Note: the PDK is modified. The flow below ran on IHP SG13G2 with a modified .lib file, in which the cells' delays, pin capacitances and power were randomly rescaled. The results are therefore not those of the original IHP SG13G2. The other PDK files (.lef, .gds, wire RC) are unchanged.

--- src/rtl/code_rx.sv ---
// ---------------------------------------------------------------------------
// code_rx -- serial receiver for the single-wire code link (4 kHz, GPIO_1[17])
//
// Recovers 8-bit codes sent by the transmitter board. The line idles high;
// each frame is one low start bit, eight data bits MSB first, and one high
// stop bit, every bit lasting CLKS_PER_BIT cycles of CLOCK_50. The receiver
// re-aligns on every start edge and samples each bit at its midpoint.
//
// Parameters
//   CLKS_PER_BIT  CLOCK_50 cycles per bit (50 MHz / 4 kHz = 12500).
//                 Must be even and at least 8.
//   SYNC_STAGES   flops in the input synchronizer, at least 2.
//
// Ports
//   CLOCK_50    in   system clock, all logic on its rising edge
//   reset_n     in   synchronous active-low reset
//   serial_in   in   asynchronous line from the GPIO pin, idles high
//   code_out    out  [7:0] last correctly framed code (bit 7 = first data bit)
//   code_valid  out  one-cycle pulse when code_out is updated
//   frame_err   out  one-cycle pulse when the stop bit is sampled low
//   busy        out  high whenever the receiver is not idle
// ---------------------------------------------------------------------------
module code_rx #(
    parameter int CLKS_PER_BIT = 12500,
    parameter int SYNC_STAGES  = 2
) (
    input  logic       CLOCK_50,
    input  logic       reset_n,
    input  logic       serial_in,
    output logic [7:0] code_out,
    output logic       code_valid,
    output logic       frame_err,
    output logic       busy
);

    // Cycle counter only ever has to reach CLKS_PER_BIT - 1.
    localparam int CNT_W = (CLKS_PER_BIT > 1) ? $clog2(CLKS_PER_BIT) : 1;

    // Start bit is resampled at its middle; every later bit one full period on.
    localparam logic [CNT_W-1:0] HALF_LAST = CNT_W'(CLKS_PER_BIT / 2 - 1);
    localparam logic [CNT_W-1:0] BIT_LAST  = CNT_W'(CLKS_PER_BIT - 1);

    typedef enum logic [2:0] {
        S_IDLE,
        S_START,
        S_DATA,
        S_STOP,
        S_WAIT_HIGH
    } state_t;

    // -----------------------------------------------------------------------
    // Input synchronizer and falling-edge detect
    // -----------------------------------------------------------------------
    logic [SYNC_STAGES-1:0] sync_q;
    logic                   line_s;
    logic                   line_prev_q;
    logic                   fall_edge;

    // Synchronizer flops reset to the idle level so that leaving reset on a
    // high line cannot look like a start edge.
    // NOTE: sequential state is written with non-blocking assignments only, so
    // every flop samples the pre-edge value of its neighbours (a shift chain
    // written with blocking assignments would collapse into a single flop).
    always_ff @(posedge CLOCK_50) begin
        if (!reset_n) begin
            sync_q      <= '1;
            line_prev_q <= 1'b1;
        end else begin
            sync_q      <= {sync_q[SYNC_STAGES-2:0], serial_in};
            line_prev_q <= line_s;
        end
    end

    assign line_s    = sync_q[SYNC_STAGES-1];
    assign fall_edge = line_prev_q & ~line_s;

    // -----------------------------------------------------------------------
    // Receive FSM: state register
    // -----------------------------------------------------------------------
    state_t           state_q,   state_d;
    logic [CNT_W-1:0] cnt_q,     cnt_d;
    logic [2:0]       bit_idx_q, bit_idx_d;
    logic [7:0]       shift_q,   shift_d;
    logic [7:0]       code_q,    code_d;
    logic             valid_q,   valid_d;
    logic             err_q,     err_d;
    logic             busy_q,    busy_d;

    always_ff @(posedge CLOCK_50) begin
        if (!reset_n) begin
            state_q   <= S_IDLE;
            cnt_q     <= '0;
            bit_idx_q <= '0;
            shift_q   <= '0;
            code_q    <= '0;
            valid_q   <= 1'b0;
            err_q     <= 1'b0;
            busy_q    <= 1'b0;
        end else begin
            state_q   <= state_d;
            cnt_q     <= cnt_d;
            bit_idx_q <= bit_idx_d;
            shift_q   <= shift_d;
            code_q    <= code_d;
            valid_q   <= valid_d;
            err_q     <= err_d;
            busy_q    <= busy_d;
        end
    end

    // -----------------------------------------------------------------------
    // Receive FSM: next state and datapath
    // -----------------------------------------------------------------------
    // NOTE: every variable driven here gets a default before the case, so no
    // path leaves one unassigned and no latch can be inferred.
    always_comb begin
        state_d   = state_q;
        cnt_d     = cnt_q + 1'b1;
        bit_idx_d = bit_idx_q;
        shift_d   = shift_q;
        code_d    = code_q;
        valid_d   = 1'b0;
        err_d     = 1'b0;

        unique case (state_q)
            S_IDLE: begin
                cnt_d = cnt_q;
                if (fall_edge) begin
                    state_d = S_START;
                end
            end

            S_START: begin
                // A start bit that is high again at its midpoint was a glitch.
                if (cnt_q == HALF_LAST) begin
                    state_d = line_s ? S_IDLE : S_DATA;
                end
            end

            S_DATA: begin
                if (cnt_q == BIT_LAST) begin
                    cnt_d   = '0;
                    shift_d = {shift_q[6:0], line_s};
                    if (bit_idx_q == 3'd7) begin
                        state_d = S_STOP;
                    end else begin
                        bit_idx_d = bit_idx_q + 3'd1;
                    end
                end
            end

            S_STOP: begin
                // Returning straight to IDLE keeps a start bit that follows
                // the stop bit immediately within reach of the edge detector.
                if (cnt_q == BIT_LAST) begin
                    if (line_s) begin
                        code_d  = shift_q;
                        valid_d = 1'b1;
                        state_d = S_IDLE;
                    end else begin
                        err_d   = 1'b1;
                        state_d = S_WAIT_HIGH;
                    end
                end
            end

            S_WAIT_HIGH: begin
                // No edge detection here: a break or stuck-low line must go
                // high before a new frame can be recognised.
                cnt_d = cnt_q;
                if (line_s) begin
                    state_d = S_IDLE;
                end
            end

            default: begin
                state_d = S_IDLE;
            end
        endcase

        // Counters restart from zero on every state entry.
        if (state_d != state_q) begin
            cnt_d     = '0;
            bit_idx_d = '0;
        end

        busy_d = (state_d != S_IDLE);
    end

    assign code_out   = code_q;
    assign code_valid = valid_q;
    assign frame_err  = err_q;
    assign busy       = busy_q;

endmodule

--- config.mk ---
export PLATFORM = ihp-sg13g2
export DESIGN_NAME = code_rx
export DESIGN_NICKNAME = d
export VERILOG_FILES = /design/src/rtl/code_rx.sv
export SDC_FILE = /design/constraint.sdc
export NUM_CORES = 1
export LEC_CHECK = 0
export ABC_CLOCK_PERIOD_IN_PS = 2100
export BUFFER_PORTS_ARGS = -buffer_cell sg13g2_buf_2
export CORE_MARGIN = 20
export CORE_UTILIZATION = 40
export DETAILED_ROUTE_END_ITERATION = 6
export GPL_ROUTABILITY_DRIVEN = 0
export LIB_FILES = /design/modified/sg13g2_stdcell_typ_1p20V_25C.lib
export SLEW_MARGIN = 20
export SYNTH_ARGS = -nofsm -noshare
export SYNTH_HDL_FRONTEND = slang
export SYNTH_SLANG_ARGS = --single-unit
--- constraint.sdc ---
create_clock -name CLOCK_50 -period 2.1 [get_ports CLOCK_50]
set_clock_uncertainty 0.1 [all_clocks]
set_input_delay 0.42 -clock CLOCK_50 [delete_from_list [all_inputs] [get_ports CLOCK_50]]
set_output_delay 0.42 -clock CLOCK_50 [all_outputs]
set_load 0.005 [all_outputs]
--- ihp-sg13g2_excerpts/config.mk ---
# Some lines of ihp-sg13g2/config.mk
# The design's config.mk overrides what is set with ?=.
export DONT_USE_CELLS += \
sg13g2_lgcp_1 \
sg13g2_sighold \
sg13g2_slgcp_1 \
sg13g2_dfrbp_2
export IO_PLACER_V ?= Metal2
export IO_PLACER_H ?= Metal3
export CORE_MARGIN ?= 17.5
export PLACE_DENSITY ?= 0.65
export MIN_ROUTING_LAYER    ?= Metal2
export MAX_ROUTING_LAYER    ?= Metal5
--- ihp-sg13g2_excerpts/tech.lef ---
# Some lines of ihp-sg13g2/lef/sg13g2_tech.lef
LAYER Metal1
  TYPE ROUTING ;
  DIRECTION HORIZONTAL ;
  PITCH 0.42 ;
  WIDTH 0.16 ;
END Metal1
LAYER Metal2
  TYPE ROUTING ;
  DIRECTION VERTICAL ;
  PITCH 0.48 ;
  WIDTH 0.20 ;
END Metal2
LAYER Metal3
  TYPE ROUTING ;
  DIRECTION HORIZONTAL ;
  PITCH 0.42 ;
  WIDTH 0.20 ;
END Metal3
LAYER Metal4
  TYPE ROUTING ;
  DIRECTION VERTICAL ;
  PITCH 0.48 ;
  WIDTH 0.20 ;
END Metal4
LAYER Metal5
  TYPE ROUTING ;
  DIRECTION HORIZONTAL ;
  PITCH 0.42 ;
  WIDTH 0.20 ;
END Metal5
# Some lines of ihp-sg13g2/lef/sg13g2_stdcell.lef
SITE CoreSite
  CLASS CORE ;
  SIZE 0.48 BY 3.78 ;
END CoreSite
--- ihp-sg13g2_excerpts/setRC.tcl ---
# Some lines of ihp-sg13g2/setRC.tcl
# Resistance in kohm and capacitance in pF, per um of wire. Final timing uses extracted values instead.
set_layer_rc -layer Metal2 -resistance 2.53519E-03 -capacitance 1.69121E-04
set_layer_rc -layer Metal3 -resistance 1.54329E-03 -capacitance 1.82832E-04
set_layer_rc -layer Metal4 -resistance 6.31424E-04 -capacitance 1.66454E-04
set_layer_rc -layer Metal5 -resistance 6.84051E-04 -capacitance 8.57431E-05
set_wire_rc -signal -resistance 2.07259E-03 -capacitance 1.73072E-04
set_wire_rc -clock -resistance 2.48603E-03 -capacitance 1.44812E-04
--- ihp-sg13g2_excerpts/modified/cells.lib ---
/* modified .lib (not the original values) */
/* Excerpt of the modified library that the flow read. Cells: for some kinds of gate, the type with
   the most instances after synthesis. It also covers part of the worst setup path after layout.
   Some of that path's arcs have their delay table, with only the index points near the path's slews
   and loads. Of an arc's conditions, only those that set its delay on the path are kept. Further
   tables are examples, with their first few index points only. Other cells, attributes and tables
   are omitted. */
/* /design/modified/sg13g2_stdcell_typ_1p20V_25C.lib (modified) */
library (sg13g2_stdcell_typ_1p20V_25C) {
  delay_model : table_lookup;
  capacitive_load_unit (1,pf);
  leakage_power_unit : "1pW";
  time_unit : "1ns";
  voltage_unit : "1V";
  input_threshold_pct_fall : 50;
  input_threshold_pct_rise : 50;
  nom_voltage : 1.2;
  output_threshold_pct_fall : 50;
  output_threshold_pct_rise : 50;
  slew_lower_threshold_pct_fall : 20;
  slew_lower_threshold_pct_rise : 20;
  slew_upper_threshold_pct_fall : 80;
  slew_upper_threshold_pct_rise : 80;
  power_lut_template (POWER_7x7ds1) {
    variable_1 : input_transition_time;
    variable_2 : total_output_net_capacitance;
  }
  lu_table_template (TIMING_DELAY_7x7ds1) {
    variable_1 : input_net_transition;
    variable_2 : total_output_net_capacitance;
  }
  power_lut_template (passive_POWER_7x1ds1) {
    variable_1 : input_transition_time;
  }
  cell (sg13g2_a21oi_1) {
    area : 9.072;
    cell_leakage_power : 61.8176;
    pin (Y) {
      direction : "output";
      function : "!((A1*A2)+B1)";
      max_capacitance : 0.3;
      timing () {
        related_pin : "A1";
        timing_sense : negative_unate;
        timing_type : combinational;
        cell_rise (TIMING_DELAY_7x7ds1) {
          index_1 ("0.0186, 0.0966");
          index_2 ("0.001, 0.0234");
          values ( \
            "0.0455029, 0.173342", \
            "0.0704684, 0.204827" \
          );
        }
      }
    }
    pin (A1) {
      direction : "input";
      capacitance : 0.00280295;
      rise_capacitance : 0.00277691;
      fall_capacitance : 0.00282899;
    }
    pin (A2) {
      direction : "input";
      capacitance : 0.00283603;
      rise_capacitance : 0.00287911;
      fall_capacitance : 0.00279294;
    }
    pin (B1) {
      direction : "input";
      capacitance : 0.00267681;
      rise_capacitance : 0.00274238;
      fall_capacitance : 0.00261124;
    }
  }
  cell (sg13g2_and2_1) {
    area : 9.072;
    cell_leakage_power : 112.84;
    pin (X) {
      direction : "output";
      function : "(A*B)";
      max_capacitance : 0.3;
      timing () {
        related_pin : "B";
        timing_sense : positive_unate;
        timing_type : combinational;
        cell_rise (TIMING_DELAY_7x7ds1) {
          index_1 ("0.0186, 0.0966");
          index_2 ("0.001, 0.0234");
          values ( \
            "0.105588, 0.208163", \
            "0.151655, 0.255407" \
          );
        }
      }
    }
    pin (A) {
      direction : "input";
      capacitance : 0.0020849;
      rise_capacitance : 0.00208638;
      fall_capacitance : 0.00208341;
    }
    pin (B) {
      direction : "input";
      capacitance : 0.00207962;
      rise_capacitance : 0.00212339;
      fall_capacitance : 0.00203585;
    }
  }
  cell (sg13g2_buf_1) {
    area : 7.2576;
    cell_leakage_power : 63.9839;
    pin (X) {
      direction : "output";
      function : "A";
      max_capacitance : 0.3;
      timing () {
        related_pin : "A";
        timing_sense : positive_unate;
        timing_type : combinational;
        cell_fall (TIMING_DELAY_7x7ds1) {
          index_1 ("0.0186, 0.0966, 0.174");
          index_2 ("0.039, 0.0648");
          values ( \
            "0.11993, 0.168141", \
            "0.148751, 0.197001", \
            "0.166758, 0.215137" \
          );
        }
      }
    }
    pin (A) {
      direction : "input";
      capacitance : 0.00242183;
      rise_capacitance : 0.00245322;
      fall_capacitance : 0.00239043;
    }
  }
  cell (sg13g2_dfrbpq_1) {
    area : 48.9888;
    cell_leakage_power : 423.728;
    pin (Q) {
      direction : "output";
      function : "IQ";
      max_capacitance : 0.3;
      timing () {
        related_pin : "CLK";
        timing_sense : non_unate;
        timing_type : rising_edge;
        cell_fall (TIMING_DELAY_7x7ds1) {
          index_1 ("0.0186, 0.0966");
          index_2 ("0.001, 0.0234");
          values ( \
            "0.200571, 0.271853", \
            "0.249462, 0.320909" \
          );
        }
      }
    }
    pin (CLK) {
      direction : "input";
      capacitance : 0.00254811;
      rise_capacitance : 0.0027318;
      fall_capacitance : 0.00233379;
      internal_power () {
        rise_power (passive_POWER_7x1ds1) {
          index_1 ("0.0186, 0.0966, 0.174");
          values ( \
            "0.0154655, 0.0149247, 0.0149617" \
          );
        }
      }
    }
    pin (D) {
      direction : "input";
      capacitance : 0.00130605;
      rise_capacitance : 0.00129677;
      fall_capacitance : 0.00131534;
    }
    pin (RESET_B) {
      direction : "input";
      capacitance : 0.00467973;
      rise_capacitance : 0.00468886;
      fall_capacitance : 0.00467211;
    }
    ff (IQ,IQN) {
      clear : "RESET_B'";
      clocked_on : "CLK";
      next_state : "D";
    }
  }
  cell (sg13g2_inv_1) {
    area : 5.4432;
    cell_leakage_power : 46.6224;
    pin (Y) {
      direction : "output";
      function : "!(A)";
      max_capacitance : 0.3;
      timing () {
        related_pin : "A";
        timing_sense : negative_unate;
        timing_type : combinational;
        cell_rise (TIMING_DELAY_7x7ds1) {
          index_1 ("0.0186, 0.0966");
          index_2 ("0.001, 0.0234, 0.039");
          values ( \
            "0.0298188, 0.123101, 0.185799", \
            "0.0577584, 0.1847, 0.249896" \
          );
        }
      }
    }
    pin (A) {
      direction : "input";
      capacitance : 0.00255203;
      rise_capacitance : 0.00259809;
      fall_capacitance : 0.00250598;
    }
  }
  cell (sg13g2_mux2_1) {
    area : 18.144;
    cell_leakage_power : 179.827;
    pin (X) {
      direction : "output";
      function : "(!S*A0)+(S*A1)";
      max_capacitance : 0.3;
      timing () {
        related_pin : "S";
        timing_sense : negative_unate;
        timing_type : combinational;
        when : "(A0 * !A1)";
        cell_rise (TIMING_DELAY_7x7ds1) {
          index_1 ("0.0966, 0.174, 0.3294");
          index_2 ("0.001, 0.0234");
          values ( \
            "0.17417, 0.255305", \
            "0.1984, 0.279505", \
            "0.232793, 0.313972" \
          );
        }
      }
      internal_power () {
        related_pin : "S";
        rise_power (POWER_7x7ds1) {
          index_1 ("0.0186, 0.0966, 0.174");
          index_2 ("0.001, 0.0234, 0.039");
          values ( \
            "0.0109829, 0.0114434, 0.0114767", \
            "0.0108724, 0.0113095, 0.0113802", \
            "0.0108346, 0.0111861, 0.0112607" \
          );
        }
      }
    }
    pin (A0) {
      direction : "input";
      capacitance : 0.00330885;
      rise_capacitance : 0.00335938;
      fall_capacitance : 0.00325832;
    }
    pin (A1) {
      direction : "input";
      capacitance : 0.00343269;
      rise_capacitance : 0.00348301;
      fall_capacitance : 0.00338236;
    }
    pin (S) {
      direction : "input";
      capacitance : 0.00600987;
      rise_capacitance : 0.00606494;
      fall_capacitance : 0.0059548;
    }
  }
  cell (sg13g2_nand2_1) {
    area : 7.2576;
    cell_leakage_power : 69.0588;
    pin (Y) {
      direction : "output";
      function : "!(A*B)";
      max_capacitance : 0.3;
    }
    pin (A) {
      direction : "input";
      capacitance : 0.00317452;
      rise_capacitance : 0.0032204;
      fall_capacitance : 0.00312864;
    }
    pin (B) {
      direction : "input";
      capacitance : 0.00327593;
      rise_capacitance : 0.00340563;
      fall_capacitance : 0.00314622;
    }
  }
  cell (sg13g2_nand3_1) {
    area : 9.072;
    pin (Y) {
      direction : "output";
      function : "!(A*B*C)";
      max_capacitance : 0.3;
      timing () {
        related_pin : "B";
        timing_sense : negative_unate;
        timing_type : combinational;
        cell_fall (TIMING_DELAY_7x7ds1) {
          index_1 ("0.0966, 0.174, 0.3294");
          index_2 ("0.001, 0.0234");
          values ( \
            "0.0832659, 0.234218", \
            "0.101259, 0.267342", \
            "0.125519, 0.323953" \
          );
        }
      }
    }
    pin (A) {
      direction : "input";
      capacitance : 0.00316775;
      rise_capacitance : 0.00320731;
      fall_capacitance : 0.00312818;
    }
    pin (B) {
      direction : "input";
      capacitance : 0.00331044;
      rise_capacitance : 0.0034264;
      fall_capacitance : 0.00319448;
    }
    pin (C) {
      direction : "input";
      capacitance : 0.00327709;
      rise_capacitance : 0.00341028;
      fall_capacitance : 0.0031439;
    }
  }
  cell (sg13g2_nor2_1) {
    area : 7.2576;
    cell_leakage_power : 41.4618;
    pin (Y) {
      direction : "output";
      function : "!(A+B)";
      max_capacitance : 0.3;
      internal_power () {
        related_pin : "B";
        rise_power (POWER_7x7ds1) {
          index_1 ("0.0186, 0.0966");
          index_2 ("0.001, 0.0234");
          values ( \
            "0.00188939, 0.00224278", \
            "0.00181883, 0.00202853" \
          );
        }
      }
    }
    pin (A) {
      direction : "input";
      capacitance : 0.00240214;
      rise_capacitance : 0.00237962;
      fall_capacitance : 0.00242465;
    }
    pin (B) {
      direction : "input";
      capacitance : 0.00230606;
      rise_capacitance : 0.00236429;
      fall_capacitance : 0.00224782;
    }
  }
  cell (sg13g2_nor3_2) {
    area : 16.3296;
    pin (Y) {
      direction : "output";
      function : "!(A+B+C)";
      max_capacitance : 0.6;
      timing () {
        related_pin : "B";
        timing_sense : negative_unate;
        timing_type : combinational;
        cell_rise (TIMING_DELAY_7x7ds1) {
          index_1 ("0.0966, 0.174, 0.3294");
          index_2 ("0.001, 0.0468");
          values ( \
            "0.0722873, 0.241775", \
            "0.0840821, 0.262987", \
            "0.0986718, 0.303488" \
          );
        }
      }
    }
    pin (A) {
      direction : "input";
      capacitance : 0.00455016;
      rise_capacitance : 0.00449819;
      fall_capacitance : 0.00460212;
    }
    pin (B) {
      direction : "input";
      capacitance : 0.00454392;
      rise_capacitance : 0.00454262;
      fall_capacitance : 0.00454522;
    }
    pin (C) {
      direction : "input";
      capacitance : 0.00440176;
      rise_capacitance : 0.00453709;
      fall_capacitance : 0.00426643;
    }
  }
  cell (sg13g2_o21ai_1) {
    area : 9.072;
    cell_leakage_power : 69.652;
    pin (Y) {
      direction : "output";
      function : "!((A1+A2)*B1)";
      max_capacitance : 0.3;
      timing () {
        related_pin : "A1";
        timing_sense : negative_unate;
        timing_type : combinational;
        cell_rise (TIMING_DELAY_7x7ds1) {
          index_1 ("0.0186, 0.0966, 0.174");
          index_2 ("0.001, 0.0234, 0.039");
          values ( \
            "0.0588205, 0.196792, 0.291266", \
            "0.0839065, 0.225308, 0.320031", \
            "0.100218, 0.249713, 0.344783" \
          );
        }
      }
    }
    pin (A1) {
      direction : "input";
      capacitance : 0.00377614;
      rise_capacitance : 0.00387988;
      fall_capacitance : 0.00367239;
    }
    pin (A2) {
      direction : "input";
      capacitance : 0.00374147;
      rise_capacitance : 0.00395084;
      fall_capacitance : 0.0035321;
    }
    pin (B1) {
      direction : "input";
      capacitance : 0.00359479;
      rise_capacitance : 0.00369557;
      fall_capacitance : 0.003494;
    }
  }
  cell (sg13g2_or2_1) {
    area : 9.072;
    cell_leakage_power : 109.15;
    pin (X) {
      direction : "output";
      function : "(A+B)";
      max_capacitance : 0.3;
    }
    pin (A) {
      direction : "input";
      capacitance : 0.00246875;
      rise_capacitance : 0.0024593;
      fall_capacitance : 0.00247819;
    }
    pin (B) {
      direction : "input";
      capacitance : 0.00229712;
      rise_capacitance : 0.00234896;
      fall_capacitance : 0.00224527;
    }
  }
  cell (sg13g2_or4_1) {
    area : 14.5152;
    pin (X) {
      direction : "output";
      function : "(A+B+C+D)";
      max_capacitance : 0.3;
      timing () {
        related_pin : "C";
        timing_sense : positive_unate;
        timing_type : combinational;
        cell_fall (TIMING_DELAY_7x7ds1) {
          index_1 ("0.0186, 0.0966");
          index_2 ("0.001, 0.0234, 0.039");
          values ( \
            "0.229408, 0.34897, 0.406647", \
            "0.264774, 0.385217, 0.44266" \
          );
        }
      }
    }
    pin (A) {
      direction : "input";
      capacitance : 0.00258785;
      rise_capacitance : 0.00260102;
      fall_capacitance : 0.00257468;
    }
    pin (B) {
      direction : "input";
      capacitance : 0.00249715;
      rise_capacitance : 0.00253225;
      fall_capacitance : 0.00246206;
    }
    pin (C) {
      direction : "input";
      capacitance : 0.00246439;
      rise_capacitance : 0.00251537;
      fall_capacitance : 0.00241342;
    }
    pin (D) {
      direction : "input";
      capacitance : 0.00238229;
      rise_capacitance : 0.00248657;
      fall_capacitance : 0.00227801;
    }
  }
  cell (sg13g2_tiehi) {
    area : 7.2576;
    cell_leakage_power : 58.6468;
    pin (L_HI) {
      direction : "output";
      function : "1";
    }
  }
  cell (sg13g2_xnor2_1) {
    area : 14.5152;
    cell_leakage_power : 169.447;
    pin (Y) {
      direction : "output";
      function : "!(A^B)";
      max_capacitance : 0.3;
      timing () {
        related_pin : "A";
        timing_sense : non_unate;
        timing_type : combinational;
        cell_rise (TIMING_DELAY_7x7ds1) {
          index_1 ("0.0186, 0.0966, 0.174");
          index_2 ("0.001, 0.0234");
          values ( \
            "0.0761545, 0.260981", \
            "0.114713, 0.306016", \
            "0.138666, 0.344914" \
          );
        }
      }
    }
    pin (A) {
      direction : "input";
      capacitance : 0.00607153;
      rise_capacitance : 0.00610738;
      fall_capacitance : 0.00603569;
    }
    pin (B) {
      direction : "input";
      capacitance : 0.00549537;
      rise_capacitance : 0.00551838;
      fall_capacitance : 0.00547237;
    }
  }
}
The following results are with the modified .lib, not the original.
# Word level (Yosys, flattened, before mapping)

Cells that the tools add are included.

Reductions and logical operators: 8
Mux-type cells: 13
Eq/ne operators: 8
Bitwise operators: 4
Add/sub/neg operators: 2

Operators by type and width:

| cell                  | number |
|---|---|
| $pmux 14 s2           | 1 |
| $mux 3                | 7 |
| $pmux 3 s5            | 1 |
| $add 14x1->14 const B | 1 |
| $eq 14x13->1 const B  | 1 |
| $eq 14x14->1 const B  | 1 |
| $mux 14               | 1 |
| $reduce_and 3->1      | 3 |
| $eq 3x2->1 const B    | 2 |
| $eq 3x3->1 const B    | 2 |
| $reduce_or 2->1       | 2 |
| $add 3x1->3 const B   | 1 |
| $eq 3x1->1 const B    | 1 |
| $logic_not 3->1       | 1 |
| $ne 3x3->1            | 1 |
| $not 1->1             | 3 |
| $reduce_bool 3->1     | 1 |
| $mux 1                | 2 |
| $mux 2                | 1 |
| $reduce_and 2->1      | 1 |
| $and 1x1->1           | 1 |

Input port bits: 3
Output and inout bits: 11
Register bits: 42

# Depth between registers and ports, before layout

Depth in word-level cells: 6
Gate-level depth with buffers: 8
Gate-level depth less buffers: 6

# Worst setup path before layout

No wires, ideal clock.

Kind: reg2reg
Start: register cnt_q[10]
End: register code_q[1] (netlist: code_out[1])
Period minus slack after synthesis: 1.574 ns
Data required time: 1.844 ns
Arrival time: 1.318 ns
Cell stages (with the launch flop): 9
Library setup time: 0.156 ns
Path slack: 0.526 ns
Path through: dfrbpq_1 or2_1 or4_1 buf_4 nor3_2 nand3_1 buf_4 mux2_1 and2_1

Cells in the longest elaborated chain, start to end: 2

Ends and longest elaborated chain:

| element                    | RTL line | RTL |
|---|---|---|
| from (decl)                | 81       | `logic [CNT_W-1:0] cnt_q, cnt_d;` |
| from (signal assigned)     | 101      | `cnt_q <= cnt_d;` |
| $eq 14x14->1               | 155      | `if (cnt_q == BIT_LAST) begin` |
| $reduce_and 3->1 (no line) | --       |  |
| to (signal assigned)       | 104      | `code_q <= code_d;` |
| to (decl)                  | 84       | `logic [7:0] code_q, code_d;` |

Every way passes these cells.
A chain may end at the register's enable or synchronous reset.

# Final worst setup path

Start: register cnt_q[10]
End: register code_q[3] (netlist: code_out[3])

Same word-level chain as after synthesis.

# Use of the excerpt's cells after synthesis

Instances and area:

| library cell                  | number | total area (um^2) |
|---|---|---|
| dfrbpq_1                      | 42     | 2057.5 |
| nor2_1                        | 29     | 210.5 |
| nand2_1                       | 15     | 108.9 |
| a21oi_1                       | 12     | 108.9 |
| and2_1                        | 12     | 108.9 |
| nand3_1                       | 10     | 90.7 |
| mux2_1                        | 8      | 145.2 |
| o21ai_1                       | 8      | 72.6 |
| xnor2_1                       | 6      | 87.1 |
| buf_1                         | 6      | 43.5 |
| inv_1                         | 6      | 32.7 |
| or2_1                         | 4      | 36.3 |
| nor3_2                        | 2      | 32.7 |
| or4_1                         | 1      | 14.5 |
| tiehi                         | 1      | 7.3 |
| types not in the excerpt (13) | 60     | 680.3 |
| all cells                     | 222    | 3837.3 |

# Worst setup path after layout, arc by arc

With extracted wires. A load is pins plus wire; the timer also models wire resistance, so a delay can differ from the table's value at that load.

Kind: reg2reg
Launch clock arrival: 0.1849 ns

Arcs:

| library cell | timing arc | edges        | wire delay to the input (ns) | input slew (ns) | fanout | load capacitance (pF) | arc delay (ns) | output arrival (ns) |
|---|---|---|---|---|---|---|---|---|
| dfrbpq_1     | CLK to Q   | rise to fall | 0.0000                       | 0.0350          | 5      | 0.0220                | 0.2776         | 0.4625 |
| or2_1        | B to X     | fall to fall | 0.0002                       | 0.0976          | 2      | 0.0079                | 0.1912         | 0.6539 |
| or4_1        | C to X     | fall to fall | 0.0000                       | 0.0578          | 6      | 0.0300                | 0.3913         | 1.0452 |
| nor3_2       | B to Y     | fall to rise | 0.0005                       | 0.1700          | 3      | 0.0144                | 0.1357         | 1.1814 |
| nand3_1      | B to Y     | rise to fall | 0.0002                       | 0.1083          | 2      | 0.0096                | 0.1445         | 1.3260 |
| buf_1        | A to X     | fall to fall | 0.0000                       | 0.1232          | 8      | 0.0547                | 0.1838         | 1.5098 |
| mux2_1       | S to X     | fall to rise | 0.0007                       | 0.1459          | 1      | 0.0025                | 0.1950         | 1.7055 |
| and2_1       | B to X     | rise to rise | 0.0000                       | 0.0377          | 1      | 0.0044                | 0.1326         | 1.8382 |

Arrival time: 1.8382 ns
Data required time: 2.0279 ns
Path slack: 0.1897 ns

The following results are with the modified .lib, not the original.
==> summary.md <==
| Metric | Value |
|---|---|
| Status | `finished clean` |
| Max-fanout violation count | `0` |
| Setup TNS | `0 ns` |
| Cts bufs inserted | `9` |
| Main flop type after synthesis | `dfrbpq_1` |
| I/O Pins | `14` |
| Hold Fails Final Rpt | `0` |
| Place WS | `0.187 ns` |
| Fin crit share | `91.0%` |
| WL final | `5730 µm` |
| Unrepaired setup endpoints after global routing | `no` |
| Final WS setup | `0.190 ns` |
| Clk Latency, worst-skew pair | `0.19 ns` |
| Post-CTS sizing | `0` |
| Dominant cells by area after synthesis | `dfrbpq_1 (54%), nor2_1 (5.5%), mux2_1 (3.8%), nor2b_1 (3.3%), nand2_1 (2.8%)` |
| Vias in the first global route | `1694` |
| First-pass GRT wire length | `9500 µm` |
| Die Y | `138 µm` |
| Relative slew slack | `88.4%` |
| Critical path fanouts, max | `8` |
| Cell Pwr Density | `426 nW/µm²` |
| Maximum vdd ir drop | `0.00299 V` |
| Final Max Slew Viols | `0` |
| Placeable core area | `9210 µm²` |
| Synthesized area | `3840 µm²` |
| Clk sinks | `42` |
| Syn Area/Cell | `17.3 µm²` |
| Fin crit period | `1.91 ns` |
| Crit end category | `flop` |
| Final Core Density | `48.1%` |
| CP max-delay cell | `or4_1` |
| Initial antenna violation count | `0` |
| Pre-antenna DRT Iters | `4` |
| Area of the die | `19000 µm²` |
| Critical path's largest stage delay | `0.39 ns` |
| Pin count of the biggest net entering global routing | `9` |
| Area Growth Syn to Fin | `15.5%` |
| Share of cells above drive strength 1 | `11.5%` |
| Critical path cell sequence | `or2_1 > or4_1 > nor3_2 > nand3_1 > buf_1 > mux2_1 > and2_1` |
| GRT Overall Usage | `4.39%` |
| Diodes inserted | `0` |
| Clk slew on worst S/H paths | `0.04 ns` |
| Arr. time, crit path | `1.84 ns` |
| CP Launch Type | `flop` |
| LEAKAGE | `299 nW` |
| Clock Tree Buf Depth | `2` |
| Levels on crit path | `7` |
| Hold depth | `1` |
| Share of the synthesized area in the top cell type | `53.6%` |
| Fin nets | `294` |
| Worst Path Required | `2.03 ns` |
| PortBufs | `13` |
| Hold buffer count at CTS | `0` |
| # rows | `25` |
| Largest delay share family, worst path | `simple AND/OR/NAND/NOR gates` |
| Worst Path Buf+Inv | `1` |
| Cells on worst reg2reg path | `7` |
| Post-synthesis register bit count | `42` |
| Register area share after synthesis | `53.6%` |
| Library cells used by synthesis | `28` |
| TritonCTS clock tree | `done` |
| WS Path Type | `flop to flop` |
| Worst-Margin Slew | `0.291 ns` |
| Tap cells | `0` |
| DP HPWL | `4440 µm` |
| Fmax achieved | `523 MHz` |
| Routed len/inst | `19.4 µm` |
| Total congestion overflow | `0` |
| Initial DRC Count | `62` |
| HP Class | `flop to flop` |
| Synth Warn # | `1` |
| Post-synthesis cell count | `222` |
| Max-cap violations | `0` |
| Post-CTS setup buffers | `0` |
| H-Tree Depth | `3` |
| DRC violations left | `0` |
| Effective utilization at floorplan | `41.7%` |
| Post-route ant nets | `0` |
| Via count | `1611` |
| Die outline width | `138 µm` |
| Hold WS | `0.230 ns` |
| Vias per cell | `5.46` |
| CTS root buffer | `buf_4` |
| Setup violators final | `0` |
| Leading area contributor after synthesis | `dfrbpq_1` |
cell usage after synthesis, types with 3 or more instances:
library cell / instances
dfrbpq_1: 42
xor2_1: 6
buf_4: 3
and2_1: 12
nand4_1: 7
nor2_1: 29
a22oi_1: 3
nand2b_1: 5
buf_1: 6
nor2b_1: 14
nor3_1: 12
nand2_1: 15
inv_1: 6
a21oi_1: 12
o21ai_1: 8
or2_1: 4
nand3_1: 10
xnor2_1: 6
mux2_1: 8
where the power goes:
group | total (mW) | switching (mW) | internal (mW)
clock | 0.340 | 0.178 | 0.161
sequential | 1.52 | 0.00312 | 1.51
combinational | 0.0317 | 0.0237 | 0.00804
total | 1.89 | 0.205 | 1.68
sequential cells by signal, summed over array words and instances, names as in the netlist, 2 cells and up:
name       count
bit_idx_q      3
cnt_q         14
state_q        3
sync_q         2
code_out       8
shift_q        8
logic make-up (layout without fill, tap and decap cells):
| family | after synthesis | in the layout | synth area share [%] |
|---|---|---|---|
| other cells | 1 | 42 | 0.189 |
| compound gates | 27 | 27 | 6.99 |
| xor+xnor | 12 | 12 | 4.54 |
| simple gates | 116 | 116 | 27.1 |
| flops | 42 | 42 | 53.6 |
| buf+inv | 16 | 48 | 3.74 |
| mux | 8 | 8 | 3.78 |
layer usage:
| metal | GRT usage (%) | routed length (µm) | share of wire, % |
|---|---|---|---|
| Metal2 | 10.8 | 3070 | 54 |
| Metal3 | 7.22 | 2560 | 45 |
| Metal4 | 0 | 89 | 1.6 |
| Metal5 | 0 | 6 | 0.10 |
layout make-up:
class | count | area [µm²]
Multi-Input combinational cell | 163 | 1630
Tie cell | 42 | 305
Timing Repair Buffer | 27 | 221
Sequential cell | 42 | 2060
Inverter | 6 | 32.7
Clock buffer | 15 | 185
Fill cell | 563 | 4780
stage by stage:
step                      total power [mW]  cell area, µm²  std cells
after CTS                             1.90            4430        295
final                                 1.89            4430        295
after detailed placement              1.56            4250        280
after global placement                1.56            4250        280
after floorplan                       1.56            4140        263
after global routing                  1.93            4430        295
placed cells by master, fill, tap and decap left out:
cell type	instances
dfrbpq_1	42
tiehi	42
nor2_1	29
buf_2	20
nand2_1	15
nor2b_1	14
buf_1	13
nor3_1	12
and2_1	12
a21oi_1	12
nand3_1	10
buf_4	9
o21ai_1	8
mux2_1	8
nand4_1	7
inv_1	6
xor2_1	6
xnor2_1	6
nand2b_1	5
or2_1	4
a22oi_1	3
nor4_2	2
nor4_1	2
a21o_1	2
nor3_2	2
a221oi_1	2
or4_1	1
or4_2	1
path summary, 6_finish.rpt:
check                                                 to  slack [ns]              startpoint
worst max-delay path            code_out[3]$_SDFFE_PN0P_        0.19  cnt_q[10]$_SDFFE_PP0N_
worst min-delay path                sync_q[1]$_SDFF_PN1_        0.23    sync_q[0]$_SDFF_PN1_
worst max register to register  code_out[3]$_SDFFE_PN0P_        0.19  cnt_q[10]$_SDFFE_PP0N_
worst min register to register      sync_q[1]$_SDFF_PN1_        0.23    sync_q[0]$_SDFF_PN1_
Note: power is estimated with default switching activity, not from simulation.
